### config.mk
export PLATFORM = asap7
export DESIGN_NAME = inst_queue_flat
export DESIGN_NICKNAME = d
export VERILOG_FILES = /design/src/rtl/rv32_pkg.sv /design/src/rtl/inst_queue_if.sv /design/src/rtl/rv32_imm_decode.sv /design/src/rtl/inst_queue.sv /design/src/flat_wrapper.sv
export SDC_FILE = /design/constraint.sdc
export NUM_CORES = 1
export LEC_CHECK = 0
export BUFFER_PORTS_ARGS = -buffer_cell BUFx2_ASAP7_75t_R
export CAP_MARGIN = 20
export CORE_ASPECT_RATIO = 1.2
export CORE_MARGIN = 1.2
export CORE_UTILIZATION = 28
export CORNER = BC
export CTS_CLUSTER_DIAMETER = 25
export DETAILED_ROUTE_END_ITERATION = 6
export PLACE_DENSITY = 0.48
export SLEW_MARGIN = 20
export SYNTH_ARGS = -nofsm -noshare
export SYNTH_HDL_FRONTEND = slang
export SYNTH_HIERARCHICAL = 1
export SYNTH_MINIMUM_KEEP_SIZE = 0
export SYNTH_SLANG_ARGS = --single-unit
### constraint.sdc
# times in ps, capacitances in fF
create_clock -name clk_in -period 372 [get_ports clk_in]
set_clock_uncertainty 5 [all_clocks]
set_input_delay 55.8 -clock clk_in [delete_from_list [all_inputs] [get_ports clk_in]]
set_output_delay 55.8 -clock clk_in [all_outputs]
set_load 5 [all_outputs]
### src/rtl/rv32_pkg.sv
// Shared RV32I opcode constants, decoded-entry bundle and small helpers.
// Imported by the instruction queue and the immediate decoder.
package rv32_pkg;

  localparam int RV_XLEN = 32;

  localparam logic [6:0] OP_LUI    = 7'b0110111;
  localparam logic [6:0] OP_AUIPC  = 7'b0010111;
  localparam logic [6:0] OP_JAL    = 7'b1101111;
  localparam logic [6:0] OP_JALR   = 7'b1100111;
  localparam logic [6:0] OP_BRANCH = 7'b1100011;
  localparam logic [6:0] OP_LOAD   = 7'b0000011;
  localparam logic [6:0] OP_STORE  = 7'b0100011;
  localparam logic [6:0] OP_IMM    = 7'b0010011;
  localparam logic [6:0] OP_REG    = 7'b0110011;

  typedef struct packed {
    logic [RV_XLEN-1:0] instr;
    logic [RV_XLEN-1:0] pc;
    logic [16:0]        opcode17;
    logic [4:0]         rd;
    logic [4:0]         rs1;
    logic [4:0]         rs2;
    logic [RV_XLEN-1:0] imm;
  } iq_entry_t;

  function automatic logic [31:0] sat_inc(input logic [31:0] v);
    return (&v) ? v : v + 32'd1;
  endfunction

endpackage

### src/rtl/inst_queue_if.sv
// Fetch-side push and dispatch-side pop handshakes of the instruction queue.
// slave is the queue side, master is the producer/consumer side.
interface inst_queue_if #(
  parameter int XLEN = 32
);
  logic            in_valid;
  logic [XLEN-1:0] in_instr;
  logic [XLEN-1:0] in_pc;
  logic            in_ready;
  logic            out_ready;
  logic            out_valid;
  logic [XLEN-1:0] out_instr;
  logic [XLEN-1:0] out_pc;
  logic [16:0]     out_opcode;
  logic [4:0]      out_rd;
  logic [4:0]      out_rs1;
  logic [4:0]      out_rs2;
  logic [XLEN-1:0] out_imm;

  modport slave (
    input  in_valid, in_instr, in_pc, out_ready,
    output in_ready, out_valid, out_instr, out_pc,
    output out_opcode, out_rd, out_rs1, out_rs2, out_imm
  );

  modport master (
    output in_valid, in_instr, in_pc, out_ready,
    input  in_ready, out_valid, out_instr, out_pc,
    input  out_opcode, out_rd, out_rs1, out_rs2, out_imm
  );
endinterface

### src/rtl/rv32_imm_decode.sv
// Combinational RV32I field and immediate extraction.
// opcode17 is {funct7, funct3, opcode} taken verbatim from the instruction.
module rv32_imm_decode
  import rv32_pkg::*;
(
  input  logic [31:0] instr_i,
  output logic [16:0] opcode17_o,
  output logic [4:0]  rd_o,
  output logic [4:0]  rs1_o,
  output logic [4:0]  rs2_o,
  output logic [31:0] imm_o
);

  logic       s;
  logic [2:0] f3;

  assign s  = instr_i[31];
  assign f3 = instr_i[14:12];

  assign opcode17_o = {instr_i[31:25], f3, instr_i[6:0]};
  assign rd_o       = instr_i[11:7];
  assign rs1_o      = instr_i[19:15];
  assign rs2_o      = instr_i[24:20];

  always_comb begin
    imm_o = '0;
    unique case (instr_i[6:0])
      OP_LUI, OP_AUIPC:
        imm_o = {instr_i[31:12], 12'b0};
      OP_JAL:
        imm_o = {{11{s}}, s, instr_i[19:12],
                 instr_i[20], instr_i[30:21], 1'b0};
      OP_JALR, OP_LOAD:
        imm_o = {{20{s}}, instr_i[31:20]};
      OP_BRANCH:
        imm_o = {{19{s}}, s, instr_i[7],
                 instr_i[30:25], instr_i[11:8], 1'b0};
      OP_STORE:
        imm_o = {{20{s}}, instr_i[31:25], instr_i[11:7]};
      OP_IMM: begin
        // shift-immediates carry a 5-bit unsigned shamt
        if (f3 == 3'b001 || f3 == 3'b101)
          imm_o = {27'b0, instr_i[24:20]};
        else
          imm_o = {{20{s}}, instr_i[31:20]};
      end
      default:
        imm_o = '0;
    endcase
  end

endmodule

### src/rtl/inst_queue.sv
// Circular decoded-instruction queue between fetch and dispatch.
// Optional INST_QUEUE_STATS_EN adds saturating push/pop/stall/flush counters.
module inst_queue
  import rv32_pkg::*;
#(
  parameter  int DEPTH  = 16,
  parameter  int XLEN   = 32,
  localparam int ADDR_W = $clog2(DEPTH)
) (
  input  logic          clk_in,
  input  logic          rst_in,
  input  logic          rdy_in,
  input  logic          flush_in,
  inst_queue_if.slave   q,
  output logic [ADDR_W:0] count,
  output logic          full,
  output logic          empty
`ifdef INST_QUEUE_STATS_EN
  ,
  output logic [31:0]   stat_push,
  output logic [31:0]   stat_pop,
  output logic [31:0]   stat_full_stall,
  output logic [31:0]   stat_flush
`endif
);

  localparam int CW = ADDR_W + 1;

  logic [ADDR_W-1:0] head_q, head_d;
  logic [ADDR_W-1:0] tail_q, tail_d;
  logic [CW-1:0]     count_q, count_d;

  iq_entry_t mem_q [DEPTH];
  iq_entry_t wr_entry;
  iq_entry_t rd_entry;

  logic push, pop;

  assign count = count_q;
  assign full  = (count_q == CW'(DEPTH));
  assign empty = (count_q == '0);

  // in_ready comes straight from the count register: no pop-to-push bypass
  assign q.in_ready  = !full;
  assign q.out_valid = !empty;

  assign push = q.in_valid && q.in_ready;
  assign pop  = q.out_valid && q.out_ready;

  rv32_imm_decode u_dec (
    .instr_i    (q.in_instr),
    .opcode17_o (wr_entry.opcode17),
    .rd_o       (wr_entry.rd),
    .rs1_o      (wr_entry.rs1),
    .rs2_o      (wr_entry.rs2),
    .imm_o      (wr_entry.imm)
  );

  assign wr_entry.instr = q.in_instr;
  assign wr_entry.pc    = q.in_pc;

  assign rd_entry     = mem_q[head_q];
  assign q.out_instr  = rd_entry.instr;
  assign q.out_pc     = rd_entry.pc;
  assign q.out_opcode = rd_entry.opcode17;
  assign q.out_rd     = rd_entry.rd;
  assign q.out_rs1    = rd_entry.rs1;
  assign q.out_rs2    = rd_entry.rs2;
  assign q.out_imm    = rd_entry.imm;

  always_comb begin
    head_d  = head_q;
    tail_d  = tail_q;
    count_d = count_q;
    if (flush_in) begin
      head_d  = '0;
      tail_d  = '0;
      count_d = '0;
    end else begin
      if (push) tail_d = tail_q + ADDR_W'(1);
      if (pop)  head_d = head_q + ADDR_W'(1);
      unique case ({push, pop})
        2'b10:   count_d = count_q + CW'(1);
        2'b01:   count_d = count_q - CW'(1);
        default: count_d = count_q;
      endcase
    end
  end

  always_ff @(posedge clk_in) begin
    if (rst_in) begin
      head_q  <= '0;
      tail_q  <= '0;
      count_q <= '0;
    end else if (rdy_in) begin
      head_q  <= head_d;
      tail_q  <= tail_d;
      count_q <= count_d;
    end
  end

  always_ff @(posedge clk_in) begin
    if (!rst_in && rdy_in && !flush_in && push)
      mem_q[tail_q] <= wr_entry;
  end

`ifdef INST_QUEUE_STATS_EN
  logic [31:0] st_push_q, st_pop_q, st_stall_q, st_flush_q;

  assign stat_push       = st_push_q;
  assign stat_pop        = st_pop_q;
  assign stat_full_stall = st_stall_q;
  assign stat_flush      = st_flush_q;

  // flush discards same-cycle handshakes, so they are not counted as fired
  always_ff @(posedge clk_in) begin
    if (rst_in) begin
      st_push_q  <= '0;
      st_pop_q   <= '0;
      st_stall_q <= '0;
      st_flush_q <= '0;
    end else if (rdy_in) begin
      if (push && !flush_in)  st_push_q  <= sat_inc(st_push_q);
      if (pop && !flush_in)   st_pop_q   <= sat_inc(st_pop_q);
      if (q.in_valid && full) st_stall_q <= sat_inc(st_stall_q);
      if (flush_in)           st_flush_q <= sat_inc(st_flush_q);
    end
  end
`endif

endmodule

### src/flat_wrapper.sv
// flat-port wrapper written by rule: the top's interface ports become plain ports
module inst_queue_flat import rv32_pkg::*;
#(
  parameter  int DEPTH  = 16,
  parameter  int XLEN   = 32,
  localparam int ADDR_W = $clog2(DEPTH)
)
  (clk_in, rst_in, rdy_in, flush_in, count, full, empty, q_in_valid, q_in_instr, q_in_pc, q_out_ready, q_in_ready, q_out_valid, q_out_instr, q_out_pc, q_out_opcode, q_out_rd, q_out_rs1, q_out_rs2, q_out_imm);
  inst_queue_if #(.XLEN(XLEN)) q_i ();
  input  logic clk_in;
  input  logic rst_in;
  input  logic rdy_in;
  input  logic flush_in;
  output logic [ADDR_W:0] count;
  output logic full;
  output logic empty;
  input wire logic [$bits(q_i.in_valid)-1:0] q_in_valid;
  input wire logic [$bits(q_i.in_instr)-1:0] q_in_instr;
  input wire logic [$bits(q_i.in_pc)-1:0] q_in_pc;
  input wire logic [$bits(q_i.out_ready)-1:0] q_out_ready;
  output wire logic [$bits(q_i.in_ready)-1:0] q_in_ready;
  output wire logic [$bits(q_i.out_valid)-1:0] q_out_valid;
  output wire logic [$bits(q_i.out_instr)-1:0] q_out_instr;
  output wire logic [$bits(q_i.out_pc)-1:0] q_out_pc;
  output wire logic [$bits(q_i.out_opcode)-1:0] q_out_opcode;
  output wire logic [$bits(q_i.out_rd)-1:0] q_out_rd;
  output wire logic [$bits(q_i.out_rs1)-1:0] q_out_rs1;
  output wire logic [$bits(q_i.out_rs2)-1:0] q_out_rs2;
  output wire logic [$bits(q_i.out_imm)-1:0] q_out_imm;
  assign q_i.in_valid = q_in_valid;
  assign q_i.in_instr = q_in_instr;
  assign q_i.in_pc = q_in_pc;
  assign q_i.out_ready = q_out_ready;
  assign q_in_ready = q_i.in_ready;
  assign q_out_valid = q_i.out_valid;
  assign q_out_instr = q_i.out_instr;
  assign q_out_pc = q_i.out_pc;
  assign q_out_opcode = q_i.out_opcode;
  assign q_out_rd = q_i.out_rd;
  assign q_out_rs1 = q_i.out_rs1;
  assign q_out_rs2 = q_i.out_rs2;
  assign q_out_imm = q_i.out_imm;
  inst_queue #(.DEPTH(DEPTH), .XLEN(XLEN)) u_core (.clk_in(clk_in), .rst_in(rst_in), .rdy_in(rdy_in), .flush_in(flush_in), .q(q_i), .count(count), .full(full), .empty(empty));
endmodule
==> results_dict.tcl, run 1 <==
set metrics [dict create \
    violations "setup timing" \
    layout-drive-gt1-share_pct 34.7 \
    vias_per_cell 8.36 \
    synth_seq_area_share_pct 42.8 \
    grt-ovfl-total 0 \
    combPwrFrac_pct 12.4 \
    grt.total_usage_pct 9.47 \
    hold_violations 0 \
    synth-seq-cells 2065 \
    critPathMaxFanout 11 \
    drv_cap 0 \
    yosys_warnings 34 \
    critPathKind "register to output pin" \
    final_cell_mix "DFFHQNx1, NAND2x1, AO21x1, OA21x2, INVx1" \
    ys.flop_type "DFFHQNx1" \
    clkSinkCount 2065 \
    n_antenna_cell 0 \
    critPathMaxStageDelay_ps 50 \
    firstDrtPassIters 4 \
    fin_crit_ps 437 \
    gr-max-usage-layer "M2" \
    die_w_microns 67.1 \
    cts_tree "done" \
    num_vias 105000 \
    dr.first_iter.drc_count 2303 \
    syn_nets 11400 \
    wl_m3_microns 21800 \
    ir_drop_mv 6.19 \
    power-per-cell-area_nw_per_um2 12400 \
    routedWlPerCell_microns 3.59 \
    port_buffers 206 \
    swShare_pct 23.0 \
    syn_inst 11300 \
    coreArea_sq_um 5010 \
    finalSetupTns_ps -7088 \
    die_area_sq_um 5370 \
    grtUsagem4_pct 2.30 \
    leakage_nw 1260 \
    r2r_start "u_core/count[0]" \
    yosysUniqueCellTypes 40 \
    regToRegSetupSlack_ps 12 \
    worst_slew_pin_slew_ps 229 \
    insertion_delay_ps 101 \
    setup_ws_ps -64.9 \
    setup_violations 128 \
    required_ps 311 \
    grt_max_degree 57 \
    fin_crit_sh_pct 117 \
    power_frac_seq_pct 46.0 \
    die_y_microns 80.1 \
    root_buffer "BUFx16f" \
    cellInternalPower_w 0.0150 \
    avgSynthCellArea_sq_um 0.125 \
    cp_slowest_cell "DFFHQNx3" \
    rows 287 \
    final_cells 12600 \
    drt-total-wl_microns 45200 \
    clkSlewWorstSetupHoldPaths_ps 17 \
    rsz0062_at_grt "yes" \
    place_congestion 0.563 \
    utilization_pct 31.4 \
    cts_buffer_depth 4 \
    synth_area_sq_um 1410 \
    hold_depth 4 \
    ctsHtreeMaxLevel 3 \
    whs_endpoint "u_core/mem_q[2][119]" \
    maxClockFrequency_ghz 2.29 \
    dp_hpwl_microns 26900 \
    dr_wl_m4_microns 3950 \
    initial_core_util_pct 28.1 \
    dpl.cell_count 11800 \
    outcome "finished with violations" \
    r2r_cells 8 \
    use_m2_pct 23.1 \
    syn2layout_area_growth_pct 11.7 \
    crit_chain "BUFx12f, BUFx12f, CKINVDCx16, BUFx6f, BUFx12f, BUFx12f, OA211x2, OR3x1, OA211x2, AO21x1, BUFx3" \
    min_from "q_in_instr[23]" \
    synthArstFlopShare_pct 0 \
    final_cell_area_sq_um 1570 \
    ios 207 \
    seq_area_sq_um 602 \
    relSlewSlack_pct 28.4 \
    grt_pass1_wl_microns 61300 \
    cp_common_cell "BUFx12f" \
    fillCellCount 22300 \
    nets 11700 \
    m2_length_microns 18700 \
    ant_nets 0 \
    regToRegEndpoint "u_core/mem_q[13][114]" \
    placed_area_sq_um 1430 \
    mostFrequentLayoutCell "DFFHQNx1" \
    p_clk_share_pct 41.6 \
    critical_path_arrival_ps 376 \
    cpLargestDelayFamily "buffers and inverters" \
    cts_inserted_buffers 111 \
    drv_slew 0 \
    drc 0 \
    holdWs_ps 24.7 \
    crit_buf_inv 7 \
    end_kind "output pin" \
    min_path_type "input pin to register" \
    switchingPower_w 0.00448 \
    grt_pass1_vias 90000 \
    crit_path_start_kind "register" \
    multi_input_area_sq_um 685 \
    grtUsagem3_pct 19.4 \
]
[cells by family (layout without fill, tap and decap cells)]
| kind of cell | count (synthesis) | after routing | synth area share [%] |
|---|---|---|---|
| DFF | 2065 | 2065 | 42.8 |
| AOI/OAI and AO/OA | 3910 | 3910 | 27.9 |
| adders and majority gates | 2 | 2 | 0.0290 |
| buffers and inverters | 2037 | 2454 | 8.78 |
| and+or+nand+nor | 3283 | 3283 | 20.5 |
| xor gates and xnor gates | 1 | 1 | 0.0114 |
[flip-flops by register name (all words and copies together) (netlist names), named ones only]
signal / cells
u_core/mem_q: 2048
u_core/head_q: 4
u_core/count: 5
u_core/tail_q: 4
[synthesized netlist by cell type, types with 2 or more instances]
cell / n / share of area [%]
NAND3x1: 3 / 0.034
AO21x2: 10 / 0.073
AND2x2: 82 / 0.51
OR3x1: 242 / 1.5
NAND2x2: 6 / 0.062
BUFx6f: 4 / 0.041
AO22x1: 4 / 0.037
AND3x1: 420 / 2.6
OR2x2: 78 / 0.48
AOI21x1: 14 / 0.12
OA21x2: 1412 / 10
AOI211x1: 16 / 0.20
INVx1: 938 / 2.9
OAI22x1: 13 / 0.13
AND5x1: 9 / 0.075
NOR2x1: 546 / 3.4
DFFHQNx1: 2065 / 43
AO221x1: 4 / 0.041
AND4x2: 2 / 0.017
BUFx4f: 8 / 0.066
AND4x1: 9 / 0.065
AO32x1: 13 / 0.11
FAx1: 2 / 0.029
BUFx2: 974 / 5.0
OA211x2: 867 / 7.2
OR4x1: 4 / 0.029
AO21x1: 1532 / 9.5
NAND2x1: 1877 / 12
OAI21x1: 22 / 0.18
BUFx3: 112 / 0.70
[per-stage QoR]
| step | setup slack [ps] | power [W] |
|---|---|---|
| floorplan | 81.8 | 0.0109 |
| global placement | -2.73 | 0.0114 |
| detailed placement | -2.22 | 0.0114 |
| CTS | -82.1 | 0.0195 |
| global route | -83.0 | 0.0199 |
| finish | -64.9 | 0.0195 |
[routing by layer]
metal  up-vias  share of wire, %
M2       60700                41
M6           2            0.0044
M1       38200                 -
M3        5864                48
M4         441               8.8
M5           8               1.5
M7           -             0.011
[power by group through the flow]
stage	registers [W]	clock network [W]	logic (W)
floorplan	0.00926	0	0.00165
CTS	0.00898	0.00818	0.00235
detailed placement	0.00927	0	0.00212
global placement	0.00927	0	0.00211
finish	0.00898	0.00811	0.00241
global route	0.00897	0.00840	0.00253
[worst reg2reg max path, stage by stage, from the launching register on]
cell and delay, ps:
DFFHQNx1 50, AND4x2 45, AOI211x1 26, BUFx6f 24, NAND2x2 69, BUFx6f 26
BUFx6f 33, OA21x2 59, BUFx2 13
[worst max path at each step]
stage,from,end,depth (start not counted)
after CTS,register,q_out_imm[0],8
after global placement,register,q_out_instr[29],6
final,register,q_out_imm[25],11
after global routing,register,q_out_instr[18],11
after detailed placement,register,q_out_imm[1],6
after floorplan,u_core/count[2],u_core/count[3],8
[layout make-up]
class | instances | area share [%]
clock inverter | 14 | 0.135
multi-input combinational | 7196 | 43.6
tap | 863 | 1.60
timing repair buffer | 1317 | 9.80
clock buffer | 184 | 3.92
inverter | 938 | 2.65
timing repair inverter | 1 | 0.00649
sequential | 2065 | 38.3
[what timing repair did]
action / in CTS / in global routing
endpoints found under the setup margin: 128 / 129
pin swaps: 59 / 62
endpoints found under the hold margin: 1255 / 0
resized for setup: 534 / 276
hold buffers: 299 / 0
setup buffers: 59 / 104
gates cloned: 49 / 42
(Power assumes the default switching activity.)
==> run 2: changes to the inputs <==
--- a/config.mk
+++ b/config.mk
@@ -13,10 +13,7 @@
 export CORNER = BC
 export CTS_CLUSTER_DIAMETER = 25
 export DETAILED_ROUTE_END_ITERATION = 6
-export PLACE_DENSITY = 0.48
 export SLEW_MARGIN = 20
 export SYNTH_ARGS = -nofsm -noshare
 export SYNTH_HDL_FRONTEND = slang
-export SYNTH_HIERARCHICAL = 1
-export SYNTH_MINIMUM_KEEP_SIZE = 0
 export SYNTH_SLANG_ARGS = --single-unit
==> results_dict.tcl, run 2 <==
set metrics [dict create \
    syn_inst 8942 \
    grt_pass1_wl_microns 45500 \
    num_vias 83300 \
    ir_drop_mv 8.12 \
    largest_reg_flops 1536 \
    setup_violations 128 \
    drt-total-wl_microns 32500 \
    maxClockFrequency_ghz 2.29 \
    fin_crit_sh_pct 118 \
    cts_tree "done" \
    critPathKind "register to output pin" \
    yosys_warnings 1 \
    dr.first_iter.drc_count 1913 \
    min_from "rdy_in" \
    grt.total_usage_pct 8.67 \
    required_ps 311 \
    utilization_pct 30.6 \
    clkSlewWorstSetupHoldPaths_ps 23 \
    multi_input_area_sq_um 548 \
    ctsHtreeMaxLevel 3 \
    outcome "finished with violations" \
    crit_path_start_kind "register" \
    drv_cap 0 \
    ios 207 \
    m2_length_microns 12000 \
    leakage_nw 927 \
    clkSinkCount 1553 \
    placed_area_sq_um 1110 \
    power.total_w 0.0149 \
    grt_max_degree 71 \
    syn_nets 9014 \
    vias_per_cell 8.52 \
    routedWlPerCell_microns 3.32 \
    place_congestion 0.569 \
    violations "setup timing" \
    max_flop_register "u_core.mem_q" \
    ant_nets 0 \
    yosysMostFrequentCell "DFFHQNx1" \
    yosysUniqueCellTypes 38 \
    drv_slew 0 \
    finalSetupTns_ps -5073 \
    initial_core_util_pct 28.1 \
    hold_violations 0 \
    critPathMaxFanout 62 \
    holdWs_ps 13.7 \
    worst_slew_pin_slew_ps 215 \
    drc 0 \
    end_kind "output pin" \
    min_path_type "input pin to register" \
    synth_area_sq_um 1100 \
    dp_hpwl_microns 19900 \
    syn2layout_area_growth_pct 8.98 \
    grt-ovfl-total 0 \
    insertion_delay_ps 90 \
    synth_common_cells "DFFHQNx1, AO21x1, NAND2x1" \
    power-per-cell-area_nw_per_um2 12400 \
    fillCellCount 16900 \
    mostFrequentLayoutCell "DFFHQNx1" \
    relSlewSlack_pct 32.7 \
    die_y_microns 71.2 \
    rsz0062_at_grt "yes" \
    dr_wl_m4_microns 3550 \
    synthArstFlopShare_pct 0 \
    yosysTopAreaCell "DFFHQNx1" \
    avgSynthCellArea_sq_um 0.123 \
    setup_ws_ps -65.6 \
    grt_pass1_vias 72000 \
    final_cell_area_sq_um 1200 \
    synth_area_leaders "DFFHQNx1, AO21x1, NAND2x1, OA21x2, OA211x2" \
    nets 9010 \
    port_buffers 206 \
    fin_crit_ps 438 \
    synth_seq_area_share_pct 41.0 \
    firstDrtPassIters 5 \
    r2r_start "u_core.tail_q[0]" \
    die_area_sq_um 4250 \
    netlist.area_leader.share_pct 41.0 \
    rows 254 \
    ys.flop_type "DFFHQNx1" \
    wl_m3_microns 16100 \
    layout-drive-gt1-share_pct 30.3 \
    final_cell_mix "DFFHQNx1, AO21x1, NAND2x1, OA21x2, INVx1" \
    coreArea_sq_um 3930 \
    cts_inserted_buffers 83 \
    critical_path_arrival_ps 377 \
    seq_area_sq_um 453 \
    synth-seq-cells 1553 \
    root_buffer "BUFx16f" \
    n_antenna_cell 0 \
    die_w_microns 59.7 \
    cts_buffer_depth 3 \
]
## run 2: cell types whose count changed after synthesis, sizes merged, moves of 128 or more
cell    change
AND3      -155
AO21      -157
OA21      -595
NAND2     -767
INV       -163
BUF       -165
DFFHQN    -512
OA211     -198
AOI22     +128
## run 2: final timing paths
check	slack, ps	cells past startpoint	to
max	-66	8	q_out_pc[27]
max reg2reg	32	7	u_core.mem_q[6][84]
min reg2reg	30	1	u_core.mem_q[10][12]
min	14	4	u_core.tail_q[3]
## run 2: kinds of logic (layout without fill, tap and decap cells)
family | after synthesis | after routing | synth area share, %
xor+xnor | 1 | 1 | 0.0145
fa+ha+maj | 2 | 2 | 0.0370
flops | 1553 | 1553 | 41.0
simple gates | 2510 | 2510 | 20.2
buf+inv | 1709 | 1772 | 9.49
compound gates | 3167 | 3167 | 29.2
## run 2: stage by stage
step	instances	setup slack [ps]
final	9769	-65.6
after global routing	9769	-78.5
after CTS	9704	-47.2
after detailed placement	9321	20.5
after global placement	9321	26.2
after floorplan	8942	67.1
## run 2: critical path: stages, from the launching register on
cell and delay (ps):
DFFHQNx3 52, BUFx3 19, BUFx12f 15, BUFx16f 20, OA211x2 59, OR3x1 20
OA211x2 25, AO21x1 19, BUFx3 18
## run 2: per-layer routing
layer | vias to the layer above | global-route usage (%) | part of all wire (%)
M7 | - | 0 | 0
M4 | 478 | 1.96 | 11
M1 | 30000 | - | -
M5 | 3 | 1.46 | 2.4
M6 | 0 | 0 | 0.0031
M2 | 47200 | 20.1 | 37
M3 | 5649 | 18.3 | 50
## run 2: where the power goes
group          switching [W]  total (W)  internal, W
clock                0.00245    0.00612      0.00367
sequential          0.000149    0.00680      0.00665
combinational       0.000994    0.00195     0.000952
## run 2: final cells by class
class                      instances  area share [%]
inverter                         775            2.84
tap                              764            1.85
timing repair buffer             845            7.89
multi-input combinational       5680            45.6
sequential                      1553            37.7
clock buffer                     128            3.74
clock inverter                    24           0.422
## run 2: timing repair
action                                 in CTS  in global routing
setup endpoints to repair                 128                128
hold buffers                              193                  0
setup buffers                              24                 43
gates resized for setup                   363                154
endpoints found under the hold margin     945                  0
cloned                                     14                 24
pin swaps                                  30                 50
==> run 3: changes to the inputs <==
--- a/config.mk
+++ b/config.mk
@@ -13,6 +13,7 @@
 export CORNER = BC
 export CTS_CLUSTER_DIAMETER = 25
 export DETAILED_ROUTE_END_ITERATION = 6
+export PLACE_DENSITY = 0.5
 export SLEW_MARGIN = 20
 export SYNTH_ARGS = -nofsm -noshare
 export SYNTH_HDL_FRONTEND = slang
==> results_dict.tcl, run 3 (same netlist as run 2, synthesis figures left out) <==
set metrics [dict create \
    grt_pass1_wl_microns 47100 \
    relSlewSlack_pct 13.5 \
    crit_path_end "q_out_imm[7]" \
    final_cell_area_sq_um 1210 \
    critPathMaxFanout 46 \
    root_buffer "BUFx16f" \
    coreArea_sq_um 3930 \
    dpl.cell_count 9366 \
    hold_violations 0 \
    cp_common_cell "BUFx12f" \
    power.total_w 0.0149 \
    place_congestion 0.573 \
    routedWlPerCell_microns 3.50 \
    dr.first_iter.drc_count 1736 \
    initial_core_util_pct 28.1 \
    fin_crit_sh_pct 114 \
    end_kind "output pin" \
    required_ps 311 \
    insertion_delay_ps 93 \
    regToRegSetupSlack_ps 2 \
    cp_slowest_cell "DFFHQNx3" \
    cts_tree "done" \
    r2r_start "u_core.count[0]" \
    drv_slew 0 \
    grt_pass1_vias 71300 \
    r2r_cells 5 \
    setup_violations 128 \
    clkSinkCount 1553 \
    max_flop_register "u_core.mem_q" \
    ir_drop_mv 5.96 \
    crit_buf_inv 4 \
    ios 207 \
    outcome "finished with violations" \
    grt.total_usage_pct 9.09 \
    rows 254 \
    utilization_pct 30.8 \
    placed_area_sq_um 1120 \
    finalSetupTns_ps -5242 \
    crit_chain "BUFx12f, BUFx12f, BUFx12f, OA211x2, OR3x1, OA21x2, AO21x1, BUFx2" \
    fin_crit_ps 423 \
    min_path_type "input pin to register" \
    leakage_nw 938 \
    regToRegEndpoint "u_core.mem_q[0][88]" \
    firstDrtPassIters 5 \
    ctsHtreeMaxLevel 3 \
    largest_reg_flops 1536 \
    vias_per_cell 8.45 \
    worst_slew_pin_slew_ps 277 \
    n_antenna_cell 0 \
    port_buffers 206 \
    cts_buffer_depth 3 \
    die_y_microns 71.2 \
    cts_inserted_buffers 83 \
    dp_hpwl_microns 20800 \
    nets 9119 \
    die_area_sq_um 4250 \
    drt-total-wl_microns 34600 \
    num_vias 83500 \
    worstSetupPathDepth 8 \
    grt-ovfl-total 0 \
    cpLargestDelayFamily "buffers and inverters" \
    clkSlewWorstSetupHoldPaths_ps 15 \
    die_w_microns 59.7 \
    rsz0062_at_grt "yes" \
    critPathKind "register to output pin" \
    final_cell_mix "DFFHQNx1, AO21x1, NAND2x1, OA21x2, INVx1" \
    drc 0 \
    syn2layout_area_growth_pct 9.69 \
    critical_path_arrival_ps 362 \
    drv_cap 0 \
    mostFrequentLayoutCell "DFFHQNx1" \
    violations "setup timing" \
    setup_ws_ps -50.8 \
    final_cells 9877 \
    power-per-cell-area_nw_per_um2 12300 \
    maxClockFrequency_ghz 2.36 \
    critPathMaxStageDelay_ps 59 \
    ant_nets 0 \
    crit_path_start_kind "register" \
    layout-drive-gt1-share_pct 31.1 \
    grt_max_degree 100 \
]
run 3: metal layers:
layer | wire length (microns) | GRT usage [%]
M5 | 684 | 1.32
M6 | 0 | 0
M7 | 6 | 0.0155
M2 | 13800 | 21.6
M3 | 17300 | 19.3
M4 | 2770 | 1.63
run 3: how the worst min path moves through the flow:
stage,startpoint,endpoint,slack (ps),depth (start not counted)
6_report,flush_in,u_core.tail_q[1],22,5
5_1_grt,rdy_in,register,9,4
4_1_cts,q_in_pc[29],u_core.mem_q[6][93],0.09,5
3_5_place_dp,u_core.mem_q[0][16],u_core.mem_q[0][16],30,1
3_3_place_gp,u_core.mem_q[10][17],u_core.mem_q[10][17],30,1
2_1_floorplan,u_core.mem_q[0][16],u_core.mem_q[0][16],29,1
run 3: worst register-to-register path: cells and delay by family, from the launching register on:
kind	cells	stage delay [ps]
AO/OA/AOI/OAI	2	129
AND/OR/NAND/NOR	2	127
flip-flops	1	53
buffers and inverters	1	41
run 3: power by group:
group / internal [W] / switching (W) / total (W)
registers: 0.00665 / 0.000148 / 0.00680
logic: 0.000948 / 0.000995 / 0.00194
clock network: 0.00367 / 0.00247 / 0.00614
total: 0.0113 / 0.00361 / 0.0149
run 3: per-stage QoR:
| step | hold slack [ps] | worst slack [ps] |
|---|---|---|
| final | 22.0 | -50.8 |
| after floorplan | 28.6 | 67.1 |
| after detailed placement | 29.8 | -2.34 |
| after global placement | 29.6 | 12.9 |
| after CTS | 0.0897 | -66.5 |
| after global routing | 9.49 | -75.1 |
run 3: final cells by class:
cell class,count,area [sq um]
Sequential cell,1553,453
Tap cell,764,22.3
Multi-Input combinational cell,5680,548
Inverter,775,34.2
Fill cell,17500,2720
Timing Repair Buffer,953,104
Clock inverter,23,3.72
Clock buffer,128,45.1
Timing Repair inverter,1,0.0875
run 3: what timing repair did:
item / CTS / global route
cloned: 7 / 40
gates resized for setup: 187 / 274
hold buffers: 266 / 0
setup buffers: 11 / 37
pin swaps: 14 / 70
endpoints found under the hold margin: 1039 / 0
setup endpoints to repair: 128 / 130
